[src/rtl/sysid_check_master.sv]
// Avalon-MM read master that fetches the two sysid words (ID, timestamp),
// compares them with build-time values and reports pass/fail/timeout.
module sysid_check_master #(
  parameter logic [31:0] EXPECTED_ID        = 32'd0,
  parameter logic [31:0] EXPECTED_TIMESTAMP = 32'd1489442558,
  parameter bit          USE_READDATAVALID  = 1'b0,
  parameter int unsigned TIMEOUT_CYCLES     = 256,
  parameter bit          AUTO_START         = 1'b1
) (
  input  logic        clock,
  input  logic        reset,
  input  logic        start,
  output logic        avm_address,
  output logic        avm_read,
  input  logic        avm_waitrequest,
  input  logic [31:0] avm_readdata,
  input  logic        avm_readdatavalid,
  output logic        busy,
  output logic        done,
  output logic        id_ok,
  output logic        ts_ok,
  output logic        timeout_err,
  output logic [31:0] id_value,
  output logic [31:0] ts_value
);

  localparam int unsigned CNT_W = 16;

  typedef enum logic [2:0] {IDLE, RD_ID, WAIT_ID, RD_TS, WAIT_TS, FIN} state_t;

  state_t           state_q;
  logic [CNT_W-1:0] cnt_q;
  logic             arm_q;
  logic             is_rd_c, is_wait_c, is_id_c, accept_c, capture_c, expire_c;

  // avm_read is always high in RD_* states, so an accept is just a non-stalled RD_* cycle
  assign is_rd_c   = (state_q == RD_ID) || (state_q == RD_TS);
  assign is_wait_c = (state_q == WAIT_ID) || (state_q == WAIT_TS);
  assign is_id_c   = (state_q == RD_ID) || (state_q == WAIT_ID);
  assign accept_c  = is_rd_c && !avm_waitrequest;
  assign capture_c = (accept_c && (!USE_READDATAVALID || avm_readdatavalid)) ||
                     (is_wait_c && avm_readdatavalid);
  assign expire_c  = (cnt_q == CNT_W'(1));

  always_ff @(posedge clock) begin
    if (reset) begin
      state_q     <= IDLE;
      cnt_q       <= '0;
      arm_q       <= AUTO_START;
      avm_address <= 1'b0;
      avm_read    <= 1'b0;
      busy        <= 1'b0;
      done        <= 1'b0;
      id_ok       <= 1'b0;
      ts_ok       <= 1'b0;
      timeout_err <= 1'b0;
      id_value    <= '0;
      ts_value    <= '0;
    end else begin
      done <= 1'b0;
      case (state_q)
        IDLE: begin
          if (start || arm_q) begin
            arm_q       <= 1'b0;
            state_q     <= RD_ID;
            busy        <= 1'b1;
            avm_read    <= 1'b1;
            avm_address <= 1'b0;
            id_ok       <= 1'b0;
            ts_ok       <= 1'b0;
            timeout_err <= 1'b0;
            id_value    <= '0;
            ts_value    <= '0;
            cnt_q       <= CNT_W'(TIMEOUT_CYCLES);
          end
        end
        RD_ID, WAIT_ID, RD_TS, WAIT_TS: begin
          if (capture_c && is_id_c) begin
            id_value    <= avm_readdata;
            state_q     <= RD_TS;
            avm_read    <= 1'b1;
            avm_address <= 1'b1;
            cnt_q       <= CNT_W'(TIMEOUT_CYCLES);
          end else if (capture_c) begin
            ts_value    <= avm_readdata;
            state_q     <= FIN;
            avm_read    <= 1'b0;
            busy        <= 1'b0;
            done        <= 1'b1;
            timeout_err <= 1'b0;
            id_ok       <= (id_value == EXPECTED_ID);
            ts_ok       <= (avm_readdata == EXPECTED_TIMESTAMP);
          end else if (expire_c) begin
            state_q     <= FIN;
            avm_read    <= 1'b0;
            busy        <= 1'b0;
            done        <= 1'b1;
            timeout_err <= 1'b1;
            id_ok       <= 1'b0;
            ts_ok       <= 1'b0;
          end else begin
            cnt_q <= cnt_q - CNT_W'(1);
            // accepted but data still in flight: drop the strobe and wait for readdatavalid
            if (accept_c) begin
              avm_read <= 1'b0;
              state_q  <= is_id_c ? WAIT_ID : WAIT_TS;
            end
          end
        end
        FIN:     state_q <= IDLE;
        default: state_q <= IDLE;
      endcase
    end
  end

endmodule

[config.mk]
export PLATFORM = asap7
export DESIGN_NAME = sysid_check_master
export DESIGN_NICKNAME = d
export VERILOG_FILES = /design/src/rtl/sysid_check_master.sv
export SDC_FILE = /design/constraint.sdc
export NUM_CORES = 1
export LEC_CHECK = 0
export ABC_AREA = 1
export BUFFER_PORTS_ARGS = -buffer_cell BUFx2_ASAP7_75t_R
export CAP_MARGIN = 40
export CORE_UTILIZATION = 40
export CORNER = BC
export CTS_CLUSTER_SIZE = 8
export DETAILED_ROUTE_END_ITERATION = 10
export PLACE_DENSITY_LB_ADDON = 0.12
export REMOVE_ABC_BUFFERS = 1
export SKIP_CTS_REPAIR_TIMING = 1
export SYNTH_ARGS = -nofsm -noshare
export SYNTH_HDL_FRONTEND = slang
export SYNTH_SLANG_ARGS = --single-unit
[constraint.sdc]
# times in ps, capacitances in fF
create_clock -name clock -period 470 [get_ports clock]
set_clock_uncertainty 15 [all_clocks]
set_input_delay 47 -clock clock [delete_from_list [all_inputs] [get_ports clock]]
set_output_delay 47 -clock clock [all_outputs]
set_load 0.5 [all_outputs]
### Word level (Yosys, flattened, before mapping)

Index checks and enable logic that the tools add are counted.

| word-level totals | value |
|---|---|
| logic and storage cells | 92 |
| bits in registers | 91 |

| cells by class | value |
|---|---|
| muxes and demuxes | 43 |
| equal/unequal tests | 14 |
| reductions and logical operators | 21 |
| bitwise operators | 1 |
| add/subtract/negate cells | 1 |

Operators with widths:

| kind | number |
|---|---|
| $mux W32 | 4 |
| $pmux W32 S2 | 2 |
| $mux W16 | 4 |
| $eq A32 B31 Y1 const B | 1 |
| $logic_not A32 Y1 | 1 |
| $pmux W16 S2 | 1 |
| $mux W1 | 19 |
| $mux W3 | 6 |
| $eq A16 B1 Y1 const B | 1 |
| $sub A16 B1 Y16 const B | 1 |
| $pmux W1 S2 | 6 |
| $reduce_and A4 Y1 | 3 |
| $ne A3 B3 Y1 const B | 3 |
| $ne A2 B2 Y1 const B | 4 |
| $eq A3 B2 Y1 const B | 2 |
| $pmux W3 S2 | 1 |
| $reduce_and A3 Y1 | 2 |
| $logic_or A1 B1 Y1 | 5 |
| $ne A5 B5 Y1 const B | 1 |
| $reduce_and A2 Y1 | 2 |
| $reduce_or A4 Y1 | 1 |
| $eq A3 B1 Y1 const B | 1 |
| $eq A3 B3 Y1 const B | 1 |
| $logic_and A1 B1 Y1 | 3 |
| 5 further kinds | 5 |

### Logic depth before layout (Yosys ltp)

Gate-level depths: netlist of run 1.

| logic depth | value |
|---|---|
| depth after elaboration | 8 |
| depth in mapped cells | 12 |
| depth with buffers taken out | 10 |

### Worst setup path before layout of run 1

Ideal clock, no wire load.

| timing path | value |
|---|---|
| kind | register to register |
| start point | register state_q[0] |
| end point | register cnt_q[13] |
| data arrival time | 221.1 ps |
| buffers on the path | 1 |
| stages on the path, launching flop included | 10 |
| period minus slack after synthesis | 251.4 ps |
| setup time | 15.4 ps |
| setup slack | 218.6 ps |
| required time | 439.6 ps |
| cells stage by stage | DFFHQNx1 -> AOI21x1 -> INVx2 -> NAND2x2 -> NAND2x2 -> OAI21x1 -> OAI21x1 -> BUFx6f -> OAI21x1 -> NOR2x2 |

| on the way | value |
|---|---|
| word-level cells in the longest chain between the ends | 7 |
| elaborated cells on any way between the ends | 20 |
| those cells by class | 7 x eq/ne; 2 x mux; 11 x reduce/logical |

RTL lines:

| what | line | source |
|---|---|---|
| from (decl) | 31 | `state_t state_q;` |
| from (signal assigned) | 106 | `state_q <= is_id_c ? WAIT_ID : WAIT_TS;` |
| $eq A3 B1 Y1, or another cell as far along | 37, 39, 61 |  |
| $logic_or A1 B1 Y1, on equally long branches | 37, 38 |  |
| $logic_and A1 B1 Y1, on equally long branches | 40, 42 |  |
| $logic_or A1 B1 Y1 | 41 | `assign capture_c = (accept_c && (!USE_READDATAVALID \|\| avm_readdatavalid)) \|\|` |
| $logic_and A1 B1 Y1 | 78 | `if (capture_c && is_id_c) begin` |
| $ne A3 B3 Y1 (no line) or $mux W16 (tied branches) | -- |  |
| $reduce_and A4 Y1 (no line) or $pmux W16 S2 (tied branches) | -- |  |
| to (signal assigned) | 74 | `cnt_q <= CNT_W'(TIMEOUT_CYCLES);` |
| to (signal assigned) | 83 | `cnt_q <= CNT_W'(TIMEOUT_CYCLES);` |
| to (signal assigned) | 102 | `cnt_q <= cnt_q - CNT_W'(1);` |
| to (decl) | 32 | `logic [CNT_W-1:0] cnt_q;` |

Parallel ways exist; a longest one is shown, timed or not.
A chain may end at the register's enable or synchronous reset.

### Worst setup path in the final report of run 1

| timing path | value |
|---|---|
| start point | register state_q[2] |
| end point | register ts_value[27] |

| on the way | value |
|---|---|
| word-level cells in the longest chain between the ends | 7 |
| elaborated cells on any way between the ends | 19 |
| those cells by class | 7 x eq/ne; 1 x mux; 11 x reduce/logical |

RTL lines:

| what | line | source |
|---|---|---|
| $eq A3 B1 Y1, or another cell as far along | 37, 39, 61 |  |
| $logic_or A1 B1 Y1, on equally long branches | 37, 38 |  |
| $logic_and A1 B1 Y1, on equally long branches | 40, 42 |  |
| $logic_or A1 B1 Y1 | 41 |  |
| $logic_and A1 B1 Y1 | 78 |  |
| $ne A2 B2 Y1 (no line) | -- |  |
| $reduce_and A4 Y1 (no line) | -- |  |
| to (signal assigned) | 85 | `ts_value <= avm_readdata;` |
| to (decl) | 24 | `output logic [31:0] ts_value` |

Parallel ways exist; a longest one is shown, timed or not.

==> metrics.csv, run 1 <==
stage,metric,value,unit
synthesis,synthesized flop and latch total,91,
power_and_ir_drop,pwr dens,22700,nW/µm²
global_route,gr usage total,0.0762,
setup_path,Setup CP Type,flop to flop,
flow_run,Max-cap violations,0,
setup_path,Worst EP arrival,369,ps
setup_path,crit start category,flop,
final_layout,post-route cell area,88.0,µm²
sta,worst-margin pin slew,124,ps
setup_path,crit path to,ts_value[27],
clock_network,total clock buffers created by CTS,9,
setup_path,slowest cell delay on critical path,61,ps
sta,setup violators final,0,
clock_network,H-tree depth,3,
detailed_routing,Vias/cell,6.01,
sta,Setup WS post-layout,127,ps
detailed_routing,M4 wire len,100,µm
synthesis,area share of the leading cell type in the synthesized netlist,0.348,
power_and_ir_drop,Comb power frac,0.620,
worst_hold_path,Hold Crit Depth,4,
setup_path,R2R Path Start,state_q[2],
sta,Final Cycle Share,0.730,
final_layout,layout net count,789,
clock_network,Sink Count,91,
final_layout,ant diodes,0,
global_route,first-pass GRT wire length,2.43,mm
synthesis,mapped cell area,76.3,µm²
power_and_ir_drop,Seq pwr share,0.278,
placement,Post-Place Worst Slack,126,ps
sta,TNS Setup,0,ps
clock_network,CTS tree,built,
setup_path,Crit Path Max Fanout,36,
setup_path,reg2reg setup slack,127,ps
sta,relative slew slack,0.613,
setup_path,CP top delay family,simple AND/OR/NAND/NOR gates,
final_layout,most frequent cells in the layout,"INVx1 (134), BUFx2 (107), DFFHQNx1 (91)",
setup_path,Worst Reg-to-Reg Cells,11,
detailed_routing,DRC Markers,0,
setup_path,CP Data Required Time,496,ps
synthesis,dominant synthesized flop cell,DFFHQNx1,
detailed_routing,M2 wire length,629,µm
synthesis,cell taking the most area after synthesis,DFFHQNx1,
setup_path,Critical-path top delay cell,DFFHQNx1,
detailed_routing,DR iter-0 viols,75,
run_status,outcome,finished clean,
global_route,vias in the first global route,5245,
clock_network,Clock Latency Late Sink,51,ps
floorplanning,die footprint,250,µm²
detailed_routing,vias,5143,
floorplanning,Core ar.,186,µm²
synthesis,post-synthesis sequential area ratio,0.348,
detailed_routing,M3 WL,668,µm
power_and_ir_drop,P_int,0.00105,W
final_layout,fin cells,856,
global_route,largest net degree at the start of global routing,37,
synthesis,library cells used by synthesis,26,
synthesis,Mapped Cells,652,
detailed_routing,DR WL/cell,1.73,µm
sta,WHS,6.16,ps
floorplanning,Die Height,15.8,µm
synthesis,Area contributors post-synth,"DFFHQNx1 (35%), AOI21x1 (11%), NOR2x1 (10%)",
power_and_ir_drop,power share of the clock group,0.102,
sta,Tmin final,343,ps
clock_network,CTS Root Cell,BUFx4,
sta,RSZ-0062 raised after global routing,no,
synthesis,Post-synth ARST share,0,
sta,final hold vios,0,
detailed_routing,routed wire length,1.48,mm
detailed_routing,post-route ant nets,0,
final_layout,fraction of layout cells with a size suffix above 1,0.282,
final_layout,"commonest non-fill, non-tap cell in the layout",INVx1,
placement,RePlAce Congestion,0.519,
synthesis,adder-cell share of the synthesized area,0,
worst_hold_path,worst min path class,primary input to flop,
clock_network,Clock transition at path regs,22,ps
placement,placed cell area,86.0,µm²
sta,fin. max-slew vios,0,
synthesis,Synth Area per Inst,0.117,µm²
floorplanning,Die W,15.8,µm
synthesis,post-synthesis compound-gate area fraction,0.245,
setup_path,Worst Setup SP,state_q[2],
sta,highest clock rate,2.91,GHz
synthesis,Synth warnings,1,
detailed_routing,first drt pass iteration count,3,
synthesis,largest family of logic cells by synthesized area,simple AND/OR/NAND/NOR gates,
power_and_ir_drop,switching share of power,0.474,
placement,placed insts,841,
placement,port bufs,107,
power_and_ir_drop,worst vdd rail ir drop,4290,µV
synthesis,XOR/XNOR share of the synthesized area,0.0105,
clock_network,clk buf depth,2,
setup_path,CP cell instances,AOI21x1 > INVx2 > NAND2x2 > NAND2x2 > INVx2 > NOR2x1 > INVx2 > NAND2x2 > BUFx6f > OAI21x1 > AOI21x1,
global_route,grt ovf,0,
synthesis,Simple-Gate Fraction of Synth Area,0.281,
setup_path,sum of buffers and inverters on the critical path,4,
setup_path,critical path depth,11,
final_layout,synth-to-layout area growth,15.3,%
power_and_ir_drop,P_leak,50.3,nW
floorplanning,Boundary Pins,108,
setup_path,CP endpoint kind,flop,
floorplanning,Initial Util,0.410,
power_and_ir_drop,NetSw,0.000945,W
setup_path,r2r endpoint,ts_value[27],
placement,Final HPWL DP,1.14,mm
floorplanning,Rows,50,
## metrics by stage
step	total power (W)	util
finish	0.00199	0.473
global route	0.00208	0.473
CTS	0.00201	0.473
detailed placement	0.00182	0.463
global placement	0.00179	0.459
floorplan	0.00168	-
## registers in the layout (all words and copies together) (netlist names), 3 cells and up
name      count
id_value     32
state_q       3
ts_value     32
cnt_q        16
## cells in the mapped netlist (7+ instances only)
cell type / number
OAI21x1: 67
BUFx3: 7
NOR2x1: 90
NAND2x2: 7
NAND2x1: 47
DFFHQNx1: 91
NAND3x1: 8
INVx1: 135
AOI21x1: 70
NOR2x2: 15
AND2x2: 39
AO21x1: 24
BUFx2: 16
## cell type report
class	instances	area, µm²
multi-input cells	391	40.9
flip-flops and latches	91	26.5
clock buffers	11	1.59
repair buffers	118	9.35
clock inverters	4	0.365
well taps	100	2.92
inverters	141	6.30
fillers	1036	97.9
## logic make-up (layout without fill, tap and decap cells)
kind of cell | after synthesis | count (layout)
xor gates and xnor gates | 5 | 5
DFF | 91 | 91
buffers and inverters | 170 | 274
AOI/OAI and AO/OA | 167 | 167
and+or+nand+nor | 219 | 219
## worst min-delay path by stage
stage,from,endpoint,slack (ps)
finish,avm_readdata[27],id_value[27],6
global placement,arm_q,arm_q,20
floorplan,arm_q,arm_q,19
CTS,avm_readdata[27],id_value[27],4
global route,avm_readdata[27],id_value[27],4
detailed placement,arm_q,arm_q,20
## power groups by stage
stage,Combinational (W),Sequential (W),Clock (W)
2_1_floorplan,0.00112,0.000561,0
3_3_place_gp,0.00123,0.000569,0
6_report,0.00124,0.000555,0.000203
4_1_cts,0.00125,0.000556,0.000206
3_5_place_dp,0.00125,0.000569,0
5_1_grt,0.00131,0.000562,0.000215
## worst min-delay path, stage by stage
cell and delay, ps:
BUFx2 11, AND2x2 14, INVx1 7, AOI21x1 6
## per-layer routing
layer / GRT usage / vias up / share of wire
M3: 0.145 / 202 / 0.45
M2: 0.172 / 2687 / 0.43
M1: - / 2178 / -
M5: 0.0302 / 0 / 0.056
M4: 0.0261 / 76 / 0.068
M7: 0 / - / 0
M6: 0 / 0 / 0
No activity file was read; power rests on OpenSTA's default activity.
==> run 2: changes to the inputs <==
==> constraint.sdc (replaced) <==
# times in ps, capacitances in fF
create_clock -name clock -period 320 [get_ports clock]
set_clock_uncertainty 15 [all_clocks]
set_input_delay 32 -clock clock [delete_from_list [all_inputs] [get_ports clock]]
set_output_delay 32 -clock clock [all_outputs]
set_load 0.5 [all_outputs]
==> metrics.csv, run 2 (same netlist as run 1, synthesis figures left out) <==
stage,metric,value,unit,change
power_and_ir_drop,Seq pwr share,0.280,,+0.002
detailed_routing,DR iter-0 viols,82,,+9.3%
setup_path,Worst EP arrival,306,ps,-63 ps
sta,setup violators final,0,,unchanged
setup_path,CP top delay family,compound AO/OA/AOI/OAI gates,,
floorplanning,Die W,15.8,µm,unchanged
clock_network,total clock buffers created by CTS,9,,unchanged
power_and_ir_drop,pwr dens,32300,nW/µm²,+42%
setup_path,crit start category,flop,,
setup_path,crit path to,id_value[15],,
final_layout,layout net count,823,,+4.3%
power_and_ir_drop,worst vdd rail ir drop,9070,µV,+110%
detailed_routing,vias,5223,,+1.6%
setup_path,Worst Reg-to-Reg Cells,9,,-2
setup_path,CP Data Required Time,341,ps,-155 ps
setup_path,"Top cell by count, worst path",AOI21x1,,
placement,placed insts,843,,+0.24%
sta,fin. max-slew vios,0,,unchanged
detailed_routing,post-route ant nets,0,,unchanged
flow_run,Max-cap violations,0,,unchanged
power_and_ir_drop,NetSw,0.00137,W,+45%
power_and_ir_drop,Comb power frac,0.623,,+0.003
power_and_ir_drop,Design Power,0.00290,W,+46%
sta,highest clock rate,3.51,GHz,+21%
power_and_ir_drop,power share of the clock group,0.096,,-0.006
global_route,largest net degree at the start of global routing,45,,+22%
detailed_routing,routed wire length,1.48,mm,+0.14%
setup_path,Critical-path top delay cell,DFFHQNx1,,
sta,relative slew slack,0.603,,-0.00994
global_route,grt ovf,0,,unchanged
clock_network,clk buf depth,2,,unchanged
final_layout,Fillers,1079,,+4.2%
setup_path,Setup CP Type,flop to flop,,
detailed_routing,DRC Markers,0,,unchanged
clock_network,CTS Root Cell,BUFx4,,
placement,Post-Place Worst Slack,34.6,ps,-91.2 ps
setup_path,R2R Path Start,state_q[2],,
run_status,outcome,finished clean,,
sta,Setup WS post-layout,35.2,ps,-91.6 ps
setup_path,Worst Setup SP,state_q[2],,
placement,port bufs,107,,unchanged
final_layout,Largest regs,"id_value (32), ts_value (32), cnt_q (16)",,
clock_network,H-tree depth,3,,unchanged
floorplanning,die footprint,250,µm²,unchanged
setup_path,CP cell instances,AOI21x1 > INVx2 > NAND2x2 > NAND2x2 > BUFx3 > AOI21x1 > BUFx6f > OAI21x1 > AOI21x1,,
floorplanning,Die Height,15.8,µm,unchanged
sta,worst-margin pin slew,127,ps,+3.18 ps
power_and_ir_drop,P_int,0.00153,W,+46%
placement,Final HPWL DP,1.12,mm,-1.9%
final_layout,"commonest non-fill, non-tap cell in the layout",BUFx2,,
setup_path,critical path depth,9,,-2
final_layout,area of the multi-input gates,40.9,µm²,unchanged
sta,Final Cycle Share,0.890,,+0.160
final_layout,post-layout util,0.484,,+0.0107
setup_path,Crit Path Max Fanout,44,,+22%
sta,Tmin final,285,ps,-58.4 ps
clock_network,Clock transition at path regs,20,ps,-2 ps
sta,final hold vios,0,,unchanged
final_layout,Register Area,26.5,µm²,unchanged
placement,RePlAce Congestion,0.525,,+1.1%
clock_network,Clock Latency Late Sink,49,ps,-2 ps
worst_hold_path,worst min path class,primary input to flop,,
setup_path,sum of buffers and inverters on the critical path,3,,-1
floorplanning,Boundary Pins,108,,unchanged
detailed_routing,DR WL/cell,1.67,µm,-3.5%
floorplanning,Initial Util,0.410,,unchanged
setup_path,slowest cell delay on critical path,58,ps,-2 ps
sta,RSZ-0062 raised after global routing,no,,
detailed_routing,Vias/cell,5.88,,-2.1%
final_layout,synth-to-layout area growth,17.9,%,
setup_path,r2r endpoint,id_value[15],,
final_layout,fraction of layout cells with a size suffix above 1,0.311,,+0.0292
detailed_routing,first drt pass iteration count,2,,-1
setup_path,CP endpoint kind,flop,,
final_layout,most frequent cells in the layout,"BUFx2 (140), INVx1 (134), DFFHQNx1 (91)",,
power_and_ir_drop,P_leak,51.3,nW,+2.0%
clock_network,Sink Count,91,,unchanged
setup_path,reg2reg setup slack,35,ps,-92 ps
final_layout,ant diodes,0,,unchanged
global_route,first-pass GRT wire length,2.35,mm,-3.2%
power_and_ir_drop,switching share of power,0.473,,-0.000835
final_layout,fin cells,888,,+3.7%
clock_network,CTS tree,built,,
sta,WHS,5.15,ps,-1.01 ps
worst_hold_path,Hold Crit Depth,5,,+1
global_route,gr usage total,0.0737,,-0.00247
floorplanning,Rows,50,,unchanged
global_route,vias in the first global route,5045,,-3.8%
floorplanning,Core ar.,186,µm²,unchanged
==> run 2: layout make-up <==
type,instances,share of cell area
Inverter,141,0.0700
Tap cell,100,0.0324
Multi-Input combinational cell,391,0.455
Sequential cell,91,0.295
Clock buffer,12,0.0185
Timing Repair Buffer,152,0.129
Clock inverter,1,0.000810
==> run 2: worst min-delay path by stage <==
stage,startpoint,to
final,avm_readdata[27],id_value[27]
after global routing,avm_readdata[27],id_value[27]
after CTS,avm_readdata[27],id_value[27]
after detailed placement,arm_q,arm_q
after global placement,arm_q,arm_q
after floorplan,reset,cnt_q[6]
==> run 2: power by group through the flow <==
stage | combinational [W] | sequential (W) | clock (W)
6_report | 0.00181 | 0.000814 | 0.000280
5_1_grt | 0.00191 | 0.000824 | 0.000295
4_1_cts | 0.00182 | 0.000815 | 0.000284
3_5_place_dp | 0.00182 | 0.000834 | 0
3_3_place_gp | 0.00180 | 0.000834 | 0
2_1_floorplan | 0.00163 | 0.000885 | 0
==> run 2: metrics by stage <==
stage / setup TNS, ps / instance area [µm²]
global route: 0 / 90.0
global placement: 0 / 85.9
finish: 0 / 90.0
floorplan: -3728 / 73.7
detailed placement: 0 / 85.9
CTS: 0 / 87.6
==> run 2: per-layer routing <==
metal	global-route usage	up-vias	routed length, µm
M7	0	-	0
M5	0.0291	0	66
M4	0.0250	71	85
M1	-	2244	-
M6	0	0	0
M3	0.142	174	705
M2	0.164	2734	624
==> run 2: worst reg2reg max path: cells and delay by family (launching register included) <==
kind / cells / stage delay (ps)
AOI/OAI and AO/OA: 4 / 102
buffers and inverters: 3 / 77
DFF: 1 / 58
and+or+nand+nor: 2 / 21
==> run 3: changes to the inputs <==
--- a/config.mk
+++ b/config.mk
@@ -10,6 +10,7 @@
 export CAP_MARGIN = 40
 export CORE_UTILIZATION = 40
 export CORNER = BC
+export CTS_BUF_LIST = BUFx4_ASAP7_75t_R
 export CTS_CLUSTER_SIZE = 8
 export DETAILED_ROUTE_END_ITERATION = 10
 export PLACE_DENSITY_LB_ADDON = 0.12
==> metrics.csv, run 3 (same netlist as run 1, synthesis figures left out) <==
stage,metric,value,unit,change
sta,highest clock rate,3.49,GHz,-0.45%
clock_network,CTS tree,built,,
worst_hold_path,hold_sp,avm_readdata[27],,
detailed_routing,post-route ant nets,0,,unchanged
detailed_routing,M4 wire len,87,µm,+2.4%
setup_path,sum of buffers and inverters on the critical path,3,,unchanged
setup_path,Worst Setup SP,state_q[2],,
detailed_routing,Max Used Layer,M5,,
detailed_routing,vias,5212,,-0.21%
sta,Final Cycle Share,0.894,,+0.00406
floorplanning,Rows,50,,unchanged
final_layout,ant diodes,0,,unchanged
placement,port bufs,107,,unchanged
sta,setup violators final,0,,unchanged
global_route,grt ovf,0,,unchanged
worst_hold_path,worst min path class,primary input to flop,,
sta,relative slew slack,0.608,,+0.00481
sta,final hold vios,0,,unchanged
clock_network,clk buf depth,2,,unchanged
final_layout,most frequent cells in the layout,"BUFx2 (139), INVx1 (134), DFFHQNx1 (91)",,
setup_path,CP cell instances,AOI21x1 > INVx2 > NAND2x2 > NAND2x2 > BUFx3 > AOI21x1 > BUFx6f > OAI21x1 > AOI21x1,,
sta,RSZ-0062 raised after global routing,no,,
clock_network,Sink Count,91,,unchanged
setup_path,R2R Path Start,state_q[2],,
detailed_routing,M2 wire length,620,µm,-0.64%
setup_path,CP endpoint kind,flop,,
setup_path,Critical-path top delay cell,DFFHQNx1,,
power_and_ir_drop,P_int,0.00147,W,-3.6%
clock_network,Clock transition at path regs,20,ps,about the same
floorplanning,Core ar.,186,µm²,unchanged
power_and_ir_drop,power share of the clock group,0.079,,-0.017
final_layout,post-layout util,0.481,,-0.00267
floorplanning,Initial Util,0.410,,unchanged
power_and_ir_drop,NetSw,0.00137,W,about the same
power_and_ir_drop,P_leak,50.8,nW,-1.1%
power_and_ir_drop,pwr dens,31800,nW/µm²,-1.4%
setup_path,r2r endpoint,id_value[15],,
floorplanning,Die W,15.8,µm,unchanged
floorplanning,Die Height,15.8,µm,unchanged
final_layout,"commonest non-fill, non-tap cell in the layout",BUFx2,,
sta,worst-margin pin slew,125,ps,-1.54 ps
detailed_routing,DR WL/cell,1.66,µm,-0.54%
worst_hold_path,Hold EP,id_value[27],,
clock_network,CTS Root Cell,BUFx4,,
detailed_routing,M3 WL,700,µm,-0.71%
detailed_routing,Vias/cell,5.87,,-0.21%
clock_network,total clock buffers created by CTS,9,,unchanged
final_layout,layout net count,823,,unchanged
global_route,vias in the first global route,5050,,+0.099%
final_layout,synth-to-layout area growth,17.3,%,
final_layout,fraction of layout cells with a size suffix above 1,0.311,,unchanged
global_route,gr usage total,0.0738,,+0.000112
setup_path,Setup CP Type,flop to flop,,
setup_path,crit start category,flop,,
flow_run,Max-cap violations,0,,unchanged
floorplanning,die footprint,250,µm²,unchanged
setup_path,CP Data Required Time,341,ps,about the same
setup_path,slowest cell delay on critical path,58,ps,about the same
setup_path,Crit Path Max Fanout,44,,unchanged
setup_path,CP top delay family,compound AO/OA/AOI/OAI gates,,
final_layout,Largest regs,"id_value (32), ts_value (32), cnt_q (16)",,
clock_network,Clock Latency Late Sink,49,ps,about the same
global_route,largest net degree at the start of global routing,45,,unchanged
detailed_routing,first drt pass iteration count,2,,unchanged
detailed_routing,DRC Markers,0,,unchanged
worst_hold_path,Hold Crit Depth,5,,unchanged
run_status,outcome,finished clean,,
detailed_routing,DR iter-0 viols,68,,-17%
sta,TNS Setup,0,ps,unchanged
placement,RePlAce Congestion,0.525,,unchanged
sta,Tmin final,286,ps,+1.30 ps
setup_path,"Top cell by count, worst path",AOI21x1,,
global_route,first-pass GRT wire length,2.36,mm,+0.21%
sta,WHS,5.09,ps,-0.0603 ps
final_layout,fin cells,888,,unchanged
power_and_ir_drop,Seq pwr share,0.286,,+0.006
clock_network,H-tree depth,3,,unchanged
power_and_ir_drop,worst vdd rail ir drop,8550,µV,-5.7%
floorplanning,Boundary Pins,108,,unchanged
setup_path,Worst Reg-to-Reg Cells,9,,unchanged
detailed_routing,routed wire length,1.47,mm,-0.54%
setup_path,reg2reg setup slack,34,ps,about the same
placement,placed insts,843,,unchanged
power_and_ir_drop,switching share of power,0.482,,+0.00899
sta,fin. max-slew vios,0,,unchanged
setup_path,Worst EP arrival,307,ps,about the same
placement,Final HPWL DP,1.12,mm,unchanged
power_and_ir_drop,Comb power frac,0.636,,+0.013
-- run 3: cell types whose count changed in the layout (fill, tap and decap cells not counted), sizes merged --
| cell | previous run | this run |
|---|---|---|
| INV | 142 | 144 |
| BUF | 164 | 162 |
-- run 3: tightest hold or removal path, cell delays in order --
cell	delay [ps]
BUFx2	10
BUFx2	12
AND2x2	14
INVx1	7
AOI21x1	6
-- run 3: layout make-up --
class | instances | area, µm²
clock inverters | 3 | 0.219
inverters | 141 | 6.30
multi-input cells | 391 | 40.9
clock buffers | 10 | 1.02
repair buffers | 152 | 11.6
flip-flops and latches | 91 | 26.5
well taps | 100 | 2.92
fillers | 1083 | 96.4
-- run 3: through the flow --
step           total power, W  area (µm²)  setup WS (ps)
2_1_floorplan         0.00252        73.7           -105
3_3_place_gp          0.00264        85.9           37.8
3_5_place_dp          0.00265        85.9           34.6
4_1_cts               0.00286        87.1           36.3
5_1_grt               0.00297        89.5           23.8
6_report              0.00285        89.5           33.9
-- run 3: worst max path at each step --
stage | to | slack, ps | cells after the start
floorplan | avm_address | -105 | 7
global placement | cnt_q[3] | 38 | 10
detailed placement | cnt_q[3] | 35 | 10
CTS | cnt_q[3] | 36 | 10
global route | id_value[15] | 24 | 9
finish | id_value[15] | 34 | 9
-- run 3: routing by layer --
metal,global-route usage,vias to the layer above
M7,0,-
M5,0.0286,0
M1,-,2244
M3,0.143,179
M2,0.165,2719
M4,0.0250,70
M6,0,0
-- run 3: power groups by stage --
stage,Clock [W],Combinational [W],Sequential [W]
finish,0.000224,0.00181,0.000814
global route,0.000239,0.00191,0.000824
CTS,0.000228,0.00182,0.000815
detailed placement,0,0.00182,0.000834
global placement,0,0.00180,0.000834
floorplan,0,0.00163,0.000885
